==> src/rtl/shared_hpc3_mul_feed.sv <==
// Operand/randomness feeder for a shared GF(4) HPC3 multiplier: a 2-deep randomness FIFO,
// an issue register stage and a valid pipeline. Optional macro: SHARED_FEED_ZEROIZE_EN.
module shared_hpc3_mul_feed #(
  parameter int unsigned SHARES = 4
) (
  input  logic                              ClkxCI,
  input  logic                              RstxRI,
  input  logic                              InValidxSI,
  output logic                              InReadyxSO,
  input  logic [4*SHARES-1:0]               _XxDI,
  input  logic [4*SHARES-1:0]               _YxDI,
  input  logic                              RandValidxSI,
  output logic                              RandReadyxSO,
  input  logic [4*SHARES*(SHARES-1)-1:0]    _RandxDI,
  output logic [4*SHARES-1:0]               _XxDO,
  output logic [4*SHARES-1:0]               _XxDO_prev,
  output logic [4*SHARES-1:0]               _YxDO,
  output logic [2*SHARES*(SHARES-1)-1:0]    _ZxDO,
  output logic [2*SHARES*(SHARES-1)-1:0]    _RxDO,
  output logic                              MulValidxSO,
  output logic                              OutValidxSO,
  output logic [15:0]                       OpCountxDO
);

  localparam int unsigned DW = 4 * SHARES;
  localparam int unsigned RW = 4 * SHARES * (SHARES - 1);
  localparam int unsigned HW = RW / 2;

  logic [1:0]    count_q, count_d;
  logic [RW-1:0] fifo0_q, fifo0_d;
  logic [RW-1:0] fifo1_q, fifo1_d;
  logic          mul_valid_q, mul_valid_d;
  logic          out_valid_q, out_valid_d;
  logic [15:0]   op_count_q, op_count_d;
  logic [DW-1:0] x_q, x_d;
  logic [DW-1:0] y_q, y_d;
  logic [DW-1:0] x_prev_q, x_prev_d;
  logic [HW-1:0] z_q, z_d;
  logic [HW-1:0] r_q, r_d;

  logic have_word;
  logic issue;
  logic rand_ready;
  logic push;

  // Handshake: reset gates everything so nothing moves while RstxRI is high.
  always_comb begin
    have_word  = (count_q != 2'd0);
    issue      = ~RstxRI & InValidxSI & have_word;
    rand_ready = ~RstxRI & ((count_q < 2'd2) | issue);
    push       = RandValidxSI & rand_ready;
  end

  // fifo0 is always the head; pop shifts fifo1 forward.
  always_comb begin
    count_d = count_q;
    fifo0_d = fifo0_q;
    fifo1_d = fifo1_q;
    case ({push, issue})
      2'b10: begin
        if (count_q == 2'd0) begin
          fifo0_d = _RandxDI;
        end else begin
          fifo1_d = _RandxDI;
        end
        count_d = count_q + 2'd1;
      end
      2'b01: begin
        fifo0_d = fifo1_q;
        count_d = count_q - 2'd1;
      end
      2'b11: begin
        if (count_q == 2'd1) begin
          fifo0_d = _RandxDI;
        end else begin
          fifo0_d = fifo1_q;
          fifo1_d = _RandxDI;
        end
      end
      default: begin
      end
    endcase
  end

  always_comb begin
    mul_valid_d = issue;
    out_valid_d = mul_valid_q;
    op_count_d  = op_count_q + 16'(issue);
    x_prev_d    = mul_valid_q ? x_q : x_prev_q;
    if (issue) begin
      x_d = _XxDI;
      y_d = _YxDI;
      z_d = fifo0_q[HW-1:0];
      r_d = fifo0_q[RW-1:HW];
    end else begin
`ifdef SHARED_FEED_ZEROIZE_EN
      x_d = '0;
      y_d = '0;
      z_d = '0;
      r_d = '0;
`else
      x_d = x_q;
      y_d = y_q;
      z_d = z_q;
      r_d = r_q;
`endif
    end
  end

  always_ff @(posedge ClkxCI) begin
    if (RstxRI) begin
      count_q     <= '0;
      fifo0_q     <= '0;
      fifo1_q     <= '0;
      mul_valid_q <= 1'b0;
      out_valid_q <= 1'b0;
      op_count_q  <= '0;
      x_q         <= '0;
      y_q         <= '0;
      z_q         <= '0;
      r_q         <= '0;
      x_prev_q    <= '0;
    end else begin
      count_q     <= count_d;
      fifo0_q     <= fifo0_d;
      fifo1_q     <= fifo1_d;
      mul_valid_q <= mul_valid_d;
      out_valid_q <= out_valid_d;
      op_count_q  <= op_count_d;
      x_q         <= x_d;
      y_q         <= y_d;
      z_q         <= z_d;
      r_q         <= r_d;
      x_prev_q    <= x_prev_d;
    end
  end

  // Valids are masked by reset so the cycle in which reset is first sampled already reads idle.
  always_comb begin
    InReadyxSO   = ~RstxRI & have_word;
    RandReadyxSO = rand_ready;
    MulValidxSO  = ~RstxRI & mul_valid_q;
    OutValidxSO  = ~RstxRI & out_valid_q;
    OpCountxDO   = op_count_q;
    _XxDO        = x_q;
    _YxDO        = y_q;
    _ZxDO        = z_q;
    _RxDO        = r_q;
    _XxDO_prev   = x_prev_q;
  end

endmodule

==> config.mk <==
export PLATFORM = ihp-sg13g2
export DESIGN_NAME = shared_hpc3_mul_feed
export DESIGN_NICKNAME = d
export VERILOG_FILES = /design/src/rtl/shared_hpc3_mul_feed.sv
export SDC_FILE = /design/constraint.sdc
export NUM_CORES = 1
export LEC_CHECK = 0
export ABC_CLOCK_PERIOD_IN_PS = 2300
export BUFFER_PORTS_ARGS = -buffer_cell sg13g2_buf_4
export CAP_MARGIN = 30
export CELL_PAD_IN_SITES_DETAIL_PLACEMENT = 1
export CELL_PAD_IN_SITES_GLOBAL_PLACEMENT = 1
export CORE_UTILIZATION = 35
export CTS_CLUSTER_DIAMETER = 150
export DETAILED_ROUTE_END_ITERATION = 10
export GPL_ROUTABILITY_DRIVEN = 0
export HOLD_SLACK_MARGIN = 0.08
export PLACE_DENSITY = 0.78
export SLEW_MARGIN = 20
export SYNTH_ARGS = -nofsm -noshare
export SYNTH_HDL_FRONTEND = slang
export SYNTH_SLANG_ARGS = --single-unit
==> constraint.sdc <==
create_clock -name ClkxCI -period 2.3 [get_ports ClkxCI]
set_input_delay 0.46 -clock ClkxCI [delete_from_list [all_inputs] [get_ports ClkxCI]]
set_output_delay 0.46 -clock ClkxCI [all_outputs]
set_load 0.01 [all_outputs]
==> run summary, run 1 <==
- sg13g2_buf_8 — root buf cell
- output port — kind of end point of the critical path
- 0.17 ns — peak per-stage delay on the critical path
- 212 — clk sink count
- 0 — cts-stage hold buffer count
- 23400 sq um — final design instance area without fill
- 40.2 mm — Routed Wire Length
- 31.9 mm — half-perimeter wire length after placement
- 993 — post-synthesis cell count
- 8 — Max Fanout on Critical Path
- 2 — Hold Crit Depth
- 12.4% — Metal3 track demand over resource
- 19.3% — Metal2 track demand over resource in global routing
- 0 — pins over their fanout limit
- 35.8% — initial standard-cell utilization of the core
- 0 — overflow left after global routing
- 16.4% — share of final-layout standard cells stronger than drive strength 1
- 0.0905% — Metal4 Track Usage GR
- 0 ns — Setup TNS
- 7 — Worst R2R Path Depth
- 259 um — die width
- 0.03 ns — clock transition at the registers of the reported paths
- 0 — number of well taps
- 1475 — final cell count without fillers
- 0 — count of inserted antenna diode cells
- count_q[1] — R2R Path Start
- 5.51 — average vias per placed instance
- 0 — final count of pins violating max slew
- 0.496 ns — transition time at the pin with the least slew margin
- 1.84 ns — required time at the endpoint of the critical path
- 8132 — Vias
- sg13g2_dfrbpq_1 — Most used DFF post-synth
- _ZxDO[6] — Worst Hold Path EP
- 8848 — via count of the first global-routing pass
- 325 — initial drt markers
- fifo0_q[32] — endpoint of the worst register-to-register path
- 0 — max-cap violation count
- 0 — initial antenna violation count
- 17500 sq um — Cell Area, Synth
- 0.466 ns — worst slack at placement
- 1441 — placed cells
- 200 — ports placed on the boundary
- 62.0 mm — wire length of the first global-routing pass
- 66900 sq um — DIE AREA
- 370 nW/um^2 — power density over the cells
- 0 — post-CTS setup repair buffer count
- 58 — standard-cell rows
- 80.2% — worst slew margin relative to its limit
- 0 — final hold vios
- 0 — number of DRC violations after detailed routing
- built — clock tree from TritonCTS
- 0.764 ns — worst setup margin
- 0 — antenna viol nets, final
- fifo0_q[6] — Hold Path Origin
- 9 — pin count of the biggest net entering global routing
- 212 — Synth Register Bits
- no — setup repair after global routing missed its margin
- sg13g2_buf_1 — standard cell with the maximum stage delay on the critical path
- 59.3% — Seq/Total Area, Yosys
- 1559 — number of nets in the layout
- 22000 sq um — placed standard-cell area
- 1.08 ns — CP arrival
- completed — outcome
- 7.13 mV — worst voltage drop across the vdd grid
- 0.78 ns — setup slack, reg-to-reg
- 1.60 uW — Leak Pwr
- 27.3 um — average wire per cell in the routed design
- 4 — number of detailed-routing iterations run before antenna repair
- 651 MHz — max frequency
- 48900 sq um — total core area
- 1 — Synth Warn #
- 0.00686 ns — setup skew after layout
- 0 — final count of negative-setup-slack endpoints
- 32 — TritonCTS Buffers
- 0.278 ns — worst hold margin
- 7.79% — combined global-route utilization of all metal layers
- Metal2 — peak-usage layer in the global routing report
- buf_4 -> buf_1 -> buf_1 -> nor2b_1 -> buf_4 — crit path cell chain
- 0 — Resized Gates After CTS
- in -> out — path type of the worst setup path
- 2 — maximum level of the CTS H-tree
- input pin — type of origin of the critical path
- 1.54 ns — Min Clock Period, post-route
- 3 — Max Root-Sink Buffers
- reg -> reg — worst hold-check path type
- 0.31 ns — Skew-Pair Late Insertion Delay
- 33.8% — post-synthesis to final-layout area growth
- 199 — count of port buffers added during placement
- 259 um — die height
- 31 — count of cell types in the netlist
- 66.8% — Period Utilization, post-route
- 17.6 sq um — Synth Area per Inst
[cells in the mapped netlist, types with 3 or more instances]
master,count,area [sq um]
sg13g2_xnor2_1,3,43.5
sg13g2_a22oi_1,49,532
sg13g2_o21ai_1,184,1670
sg13g2_nand2b_1,103,934
sg13g2_nor3_1,5,45.4
sg13g2_nand2_1,101,733
sg13g2_inv_1,7,38.1
sg13g2_nand4_1,5,54.4
sg13g2_dfrbpq_1,212,10400
sg13g2_a21oi_1,118,1070
sg13g2_nor2_1,14,102
sg13g2_buf_4,8,116
sg13g2_nand3_1,54,490
sg13g2_nor2b_1,11,99.8
sg13g2_buf_8,5,118
sg13g2_buf_1,55,399
sg13g2_buf_2,32,290
sg13g2_mux2_1,9,163
[kinds of logic (layout without fill, tap and decap cells)]
logic type	count (synthesis)	count (layout)	share of synthesized area (%)
other cells	1	212	0.0414
buf+inv	107	378	5.49
simple gates	307	307	15.1
mux	9	9	0.932
xor+xnor	5	5	0.414
flops	212	212	59.3
compound gates	352	352	18.8
[worst max-delay path, delay by kind of cell]
family        cells  cell delay (ns)
simple gates      1             0.11
buf+inv           4             0.51
[worst max-delay path by stage]
stage | slack, ns | startpoint | end | cells after the start
2_1_floorplan | 0.80 | RstxRI | RandReadyxSO | 5
5_1_grt | 0.61 | count_q[1] | fifo0_q[32] | 7
6_report | 0.76 | RstxRI | MulValidxSO | 5
4_1_cts | 0.76 | RstxRI | MulValidxSO | 5
3_3_place_gp | 0.51 | RstxRI | fifo0_q[5] | 8
3_5_place_dp | 0.47 | RstxRI | fifo0_q[12] | 9
[state kept, by name, indices dropped and copies added (netlist names)]
name and flops:
out_valid_q 1, count_q 2, fifo0_q 48, fifo1_q 48, _XxDO_prev 16, _ZxDO 24
_YxDO 16, OpCountxDO 16, _RxDO 24, _XxDO 16, mul_valid_q 1
[per-layer routing]
layer   wire, um  up-vias  part of all wire, %
Metal5         0        -                    0
Metal4       375        0                 0.93
Metal3     18200       60                   45
Metal2     21700     3703                   54
Metal1         -     4369                    -
[report_power, final]
group | total [uW] | switching [uW] | internal [uW]
registers | 5160 | 41.5 | 5120
logic | 512 | 294 | 218
clock network | 3000 | 1080 | 1920
[placed cells by master, fill, tap and decap left out, drive strengths merged]
cell and instances:
a21oi 119, a22oi 49, and2 2, and3 2, and4 2, buf 370
dfrbpq 212, inv 8, mux2 9, nand2 101, nand2b 104, nand3 54
nand3b 1, nand4 5, nor2 15, nor2b 11, nor3 5, nor4 1
o21ai 184, or2 1, or3 2, or4 1, tiehi 212, xnor2 3
xor2 2
[final cells by class]
type | count | area (sq um)
clock buffer | 33 | 1390
clock inverter | 1 | 10.9
fill | 3329 | 25500
inverter | 7 | 38.1
multi-input combinational | 673 | 6160
sequential | 212 | 10400
tie | 212 | 1540
timing repair buffer | 337 | 3910
[per-stage QoR]
stage          utilization, %  power, uW
6_report                 47.9       8680
5_1_grt                  47.9       8930
4_1_cts                  47.9       8730
3_5_place_dp             45.0       5710
3_3_place_gp             45.0       5700
2_1_floorplan               -       5480
No activity file was read; power rests on OpenSTA's default activity.
==> run 2: changes to the inputs <==
--- a/config.mk
+++ b/config.mk
@@ -5,7 +5,8 @@
 export SDC_FILE = /design/constraint.sdc
 export NUM_CORES = 1
 export LEC_CHECK = 0
-export ABC_CLOCK_PERIOD_IN_PS = 2300
+export ABC_AREA = 1
+export ABC_CLOCK_PERIOD_IN_PS = 1400
 export BUFFER_PORTS_ARGS = -buffer_cell sg13g2_buf_4
 export CAP_MARGIN = 30
 export CELL_PAD_IN_SITES_DETAIL_PLACEMENT = 1
@@ -15,7 +16,7 @@
 export DETAILED_ROUTE_END_ITERATION = 10
 export GPL_ROUTABILITY_DRIVEN = 0
 export HOLD_SLACK_MARGIN = 0.08
-export PLACE_DENSITY = 0.78
+export PLACE_DENSITY = 0.81
 export SLEW_MARGIN = 20
 export SYNTH_ARGS = -nofsm -noshare
 export SYNTH_HDL_FRONTEND = slang
==> constraint.sdc (replaced) <==
create_clock -name ClkxCI -period 1.4 [get_ports ClkxCI]
set_input_delay 0.28 -clock ClkxCI [delete_from_list [all_inputs] [get_ports ClkxCI]]
set_output_delay 0.28 -clock ClkxCI [all_outputs]
set_load 0.01 [all_outputs]
==> run summary, run 2 <==
- finished with violations — outcome
- setup timing — failing checks
- built — clock tree from TritonCTS
- -0.348 ns — worst slack at placement, -0.813 ns
- 7.94 mV — worst voltage drop across the vdd grid, +11%
- 212 x sg13g2_dfrbpq_1, 148 x sg13g2_o21ai_1, 147 x sg13g2_inv_1 — most instantiated cells after synthesis
- 22 — count of cell types in the netlist, -29%
- 5 — final count of negative-setup-slack endpoints, +5
- sg13g2_buf_8 — root buf cell
- 1.59 ns — required time at the endpoint of the critical path, -0.25 ns
- 63.6% — Seq/Total Area, Yosys, +4.3 points
- 255 — initial drt markers, -22%
- 0 — pins over their fanout limit, unchanged
- sg13g2_dfrbpq_1 — Most used DFF post-synth
- 0 — antenna viol nets, final, unchanged
- 44.3% — post-synthesis to final-layout area growth
- 4 — Max Fanout on Critical Path, -4
- in -> reg — worst hold-check path type
- register — kind of end point of the critical path
- 0% — Metal4 Track Usage GR, -0.090 points
- 2 — maximum level of the CTS H-tree, unchanged
- 30.9 mm — half-perimeter wire length after placement, -3.2%
- 0 — number of DRC violations after detailed routing, unchanged
- 9 — pin count of the biggest net entering global routing, unchanged
- 4610 sq um — combined area of the multi-input logic cells, -25%
- 251 um — die width, -3.0%
- sg13g2_dfrbpq_1 — cell type with the largest total area after synthesis
- fifo0_q x48, fifo1_q x48 — biggest registers after layout
- 7589 — Vias, -6.7%
- 22.2% — share of final-layout standard cells stronger than drive strength 1, +5.8 points
- 0.03 ns — clock transition at the registers of the reported paths, about the same
- 212 — Synth Register Bits, unchanged
- register — type of origin of the critical path
- 13.1% — Metal3 track demand over resource, +0.68 points
- sg13g2_dfrbpq_1 64%, sg13g2_o21ai_1 8.2%, sg13g2_a21oi_1 7.3% — leading post-synthesis cells by cell area
- 0 — max-cap violation count, unchanged
- 199 — count of port buffers added during placement, unchanged
- 63000 sq um — DIE AREA, -5.9%
- 0 — overflow left after global routing, unchanged
- 45600 sq um — total core area, -6.8%
- 4 — number of detailed-routing iterations run before antenna repair, unchanged
- 35.8% — initial standard-cell utilization of the core, about the same
- 212 — clk sink count, unchanged
- 19.8% — Metal2 track demand over resource in global routing, +0.50 points
- 0.30 ns — Skew-Pair Late Insertion Delay, about the same
- 32 — TritonCTS Buffers, unchanged
- 0.00815 ns — setup skew after layout, +0.00129 ns
- 59.8 mm — wire length of the first global-routing pass, -3.5%
- 0 — count of inserted antenna diode cells, unchanged
- 14800 uW — Final Power, +71%
- 16300 sq um — Cell Area, Synth, -6.8%
- 5.16 — average vias per placed instance, -6.4%
- 1.55 ns — Min Clock Period, post-route
- 251 um — die height, -3.0%
- 8.07% — combined global-route utilization of all metal layers, +0.28 points
- 0.220 ns — transition time at the pin with the least slew margin, -0.275 ns
- reg -> reg — path type of the worst setup path
- 0 — initial antenna violation count, unchanged
- 56 — standard-cell rows, -3.4%
- 629 nW/um^2 — power density over the cells, +70%
- 26.5 um — average wire per cell in the routed design, -2.9%
- 111% — Period Utilization, post-route
- sg13g2_tiehi — leading cell type in the layout, fill and taps excluded
- 1.74 ns — CP arrival, +0.66 ns
- 3 — Max Root-Sink Buffers, unchanged
- 200 — ports placed on the boundary, unchanged
- 0 — number of well taps, unchanged
- 10400 sq um — sequential cell area, about the same
- 212 x sg13g2_tiehi, 211 x sg13g2_buf_4, 210 x sg13g2_dfrbpq_1 — most used cells in the layout excluding fill and tap cells
- Metal2 — peak-usage layer in the global routing report
- 3018 — Filler Cells Inserted, -9.3%
- 91.2% — worst slew margin relative to its limit, +11 points
- 1 — Synth Warn #, unchanged
- yes — setup repair after global routing missed its margin
- 17.4 sq um — Synth Area per Inst, -1.2%
- sg13g2_dfrbpq_1 — most numerous cell in the Yosys netlist
- 0.153 ns — worst hold margin, -0.125 ns
- 63.6% — area fraction of the dominant cell type after synthesis, +4.3 points
- 0 — final hold vios, unchanged
- 8412 — via count of the first global-routing pass, -4.9%
- 0 — final count of pins violating max slew, unchanged
- 1.40 uW — Leak Pwr, -12%
- 937 — post-synthesis cell count, -5.6%
- 1554 — number of nets in the layout, -0.32%
- 646 MHz — max frequency
- -0.148 ns — worst setup margin, -0.912 ns
- 39.0 mm — Routed Wire Length, -3.2%
-- run 2: changes by cell type in the layout (fill, tap and decap cells not counted), moves of 8 or more --
cell	change
sg13g2_a21oi_1	+13
sg13g2_buf_1	-46
sg13g2_buf_2	+23
sg13g2_buf_4	+12
sg13g2_buf_8	+33
sg13g2_inv_1	+138
sg13g2_mux2_1	-8
sg13g2_nand2_1	-43
sg13g2_nand2b_1	-103
sg13g2_nand3_1	+13
sg13g2_o21ai_1	-36
-- run 2: cells by family after synthesis --
group / synth area share (%)
other: 0.0444
flip-flops: 63.6
AND/OR/NAND/NOR: 9.07
AO/OA/AOI/OAI: 18.7
XOR/XNOR: 0.0889
buffers and inverters: 8.35
multiplexers: 0.111
-- run 2: per-layer routing --
metal | wire length [um] | share of wire (%)
Metal4 | 244 | 0.63
Metal3 | 17400 | 45
Metal2 | 21300 | 55
Metal5 | 0 | 0
-- run 2: cell type report --
type | count | area share (%)
Timing Repair Buffer | 361 | 20.5
Tie cell | 212 | 6.53
Multi-Input combinational cell | 504 | 19.6
Clock inverter | 1 | 0.0462
Clock buffer | 33 | 5.89
Inverter | 147 | 3.41
Sequential cell | 212 | 44.1
-- run 2: worst paths after layout --
kind | from | end | slack, ns | cells past startpoint
worst max-delay path | count_q[0] | OpCountxDO[15] | -0.15 | 11
worst max register to register | count_q[0] | OpCountxDO[15] | -0.15 | 11
worst min register to register | fifo1_q[10] | fifo1_q[10] | 0.29 | 2
worst min-delay path | _YxDI[0] | _YxDO[0] | 0.15 | 3
-- run 2: power breakdown --
group          internal [uW]  switching (uW)
registers               8610             109
logic                    560             624
clock network           3160            1770
-- run 2: through the flow --
| stage | setup TNS, ns | util [%] | area, sq um | std cells |
|---|---|---|---|---|
| after CTS | -0.622 | 51.4 | 23400 | 1466 |
| after global routing | -1.03 | 51.7 | 23600 | 1470 |
| after detailed placement | -24.42 | 48.1 | 22000 | 1428 |
| final | -0.443 | 51.7 | 23600 | 1470 |
| after floorplan | -1.12 | - | 17900 | 1148 |
| after global placement | -12.02 | 48.1 | 22000 | 1428 |
-- run 2: worst max-delay path, cell delays in order, from the launching register on --
cell             delay (ns)
sg13g2_dfrbpq_2        0.18
sg13g2_nor2_2          0.05
sg13g2_nor3_2          0.08
sg13g2_nand4_1         0.16
sg13g2_nor3_2          0.13
sg13g2_nand4_1         0.19
sg13g2_nor3_2          0.12
sg13g2_nand3_1         0.13
sg13g2_nor3_2          0.17
sg13g2_nand2_2         0.09
sg13g2_nand2b_2        0.04
sg13g2_nor2b_2         0.09
-- run 2: timing repair --
item | CTS | global route
endpoints found under the setup margin | 77 | 157
setup buffers | 6 | 6
pin swaps | 0 | 4
resized for setup | 16 | 23
hold buffers | 0 | 0
gates cloned | 0 | 0
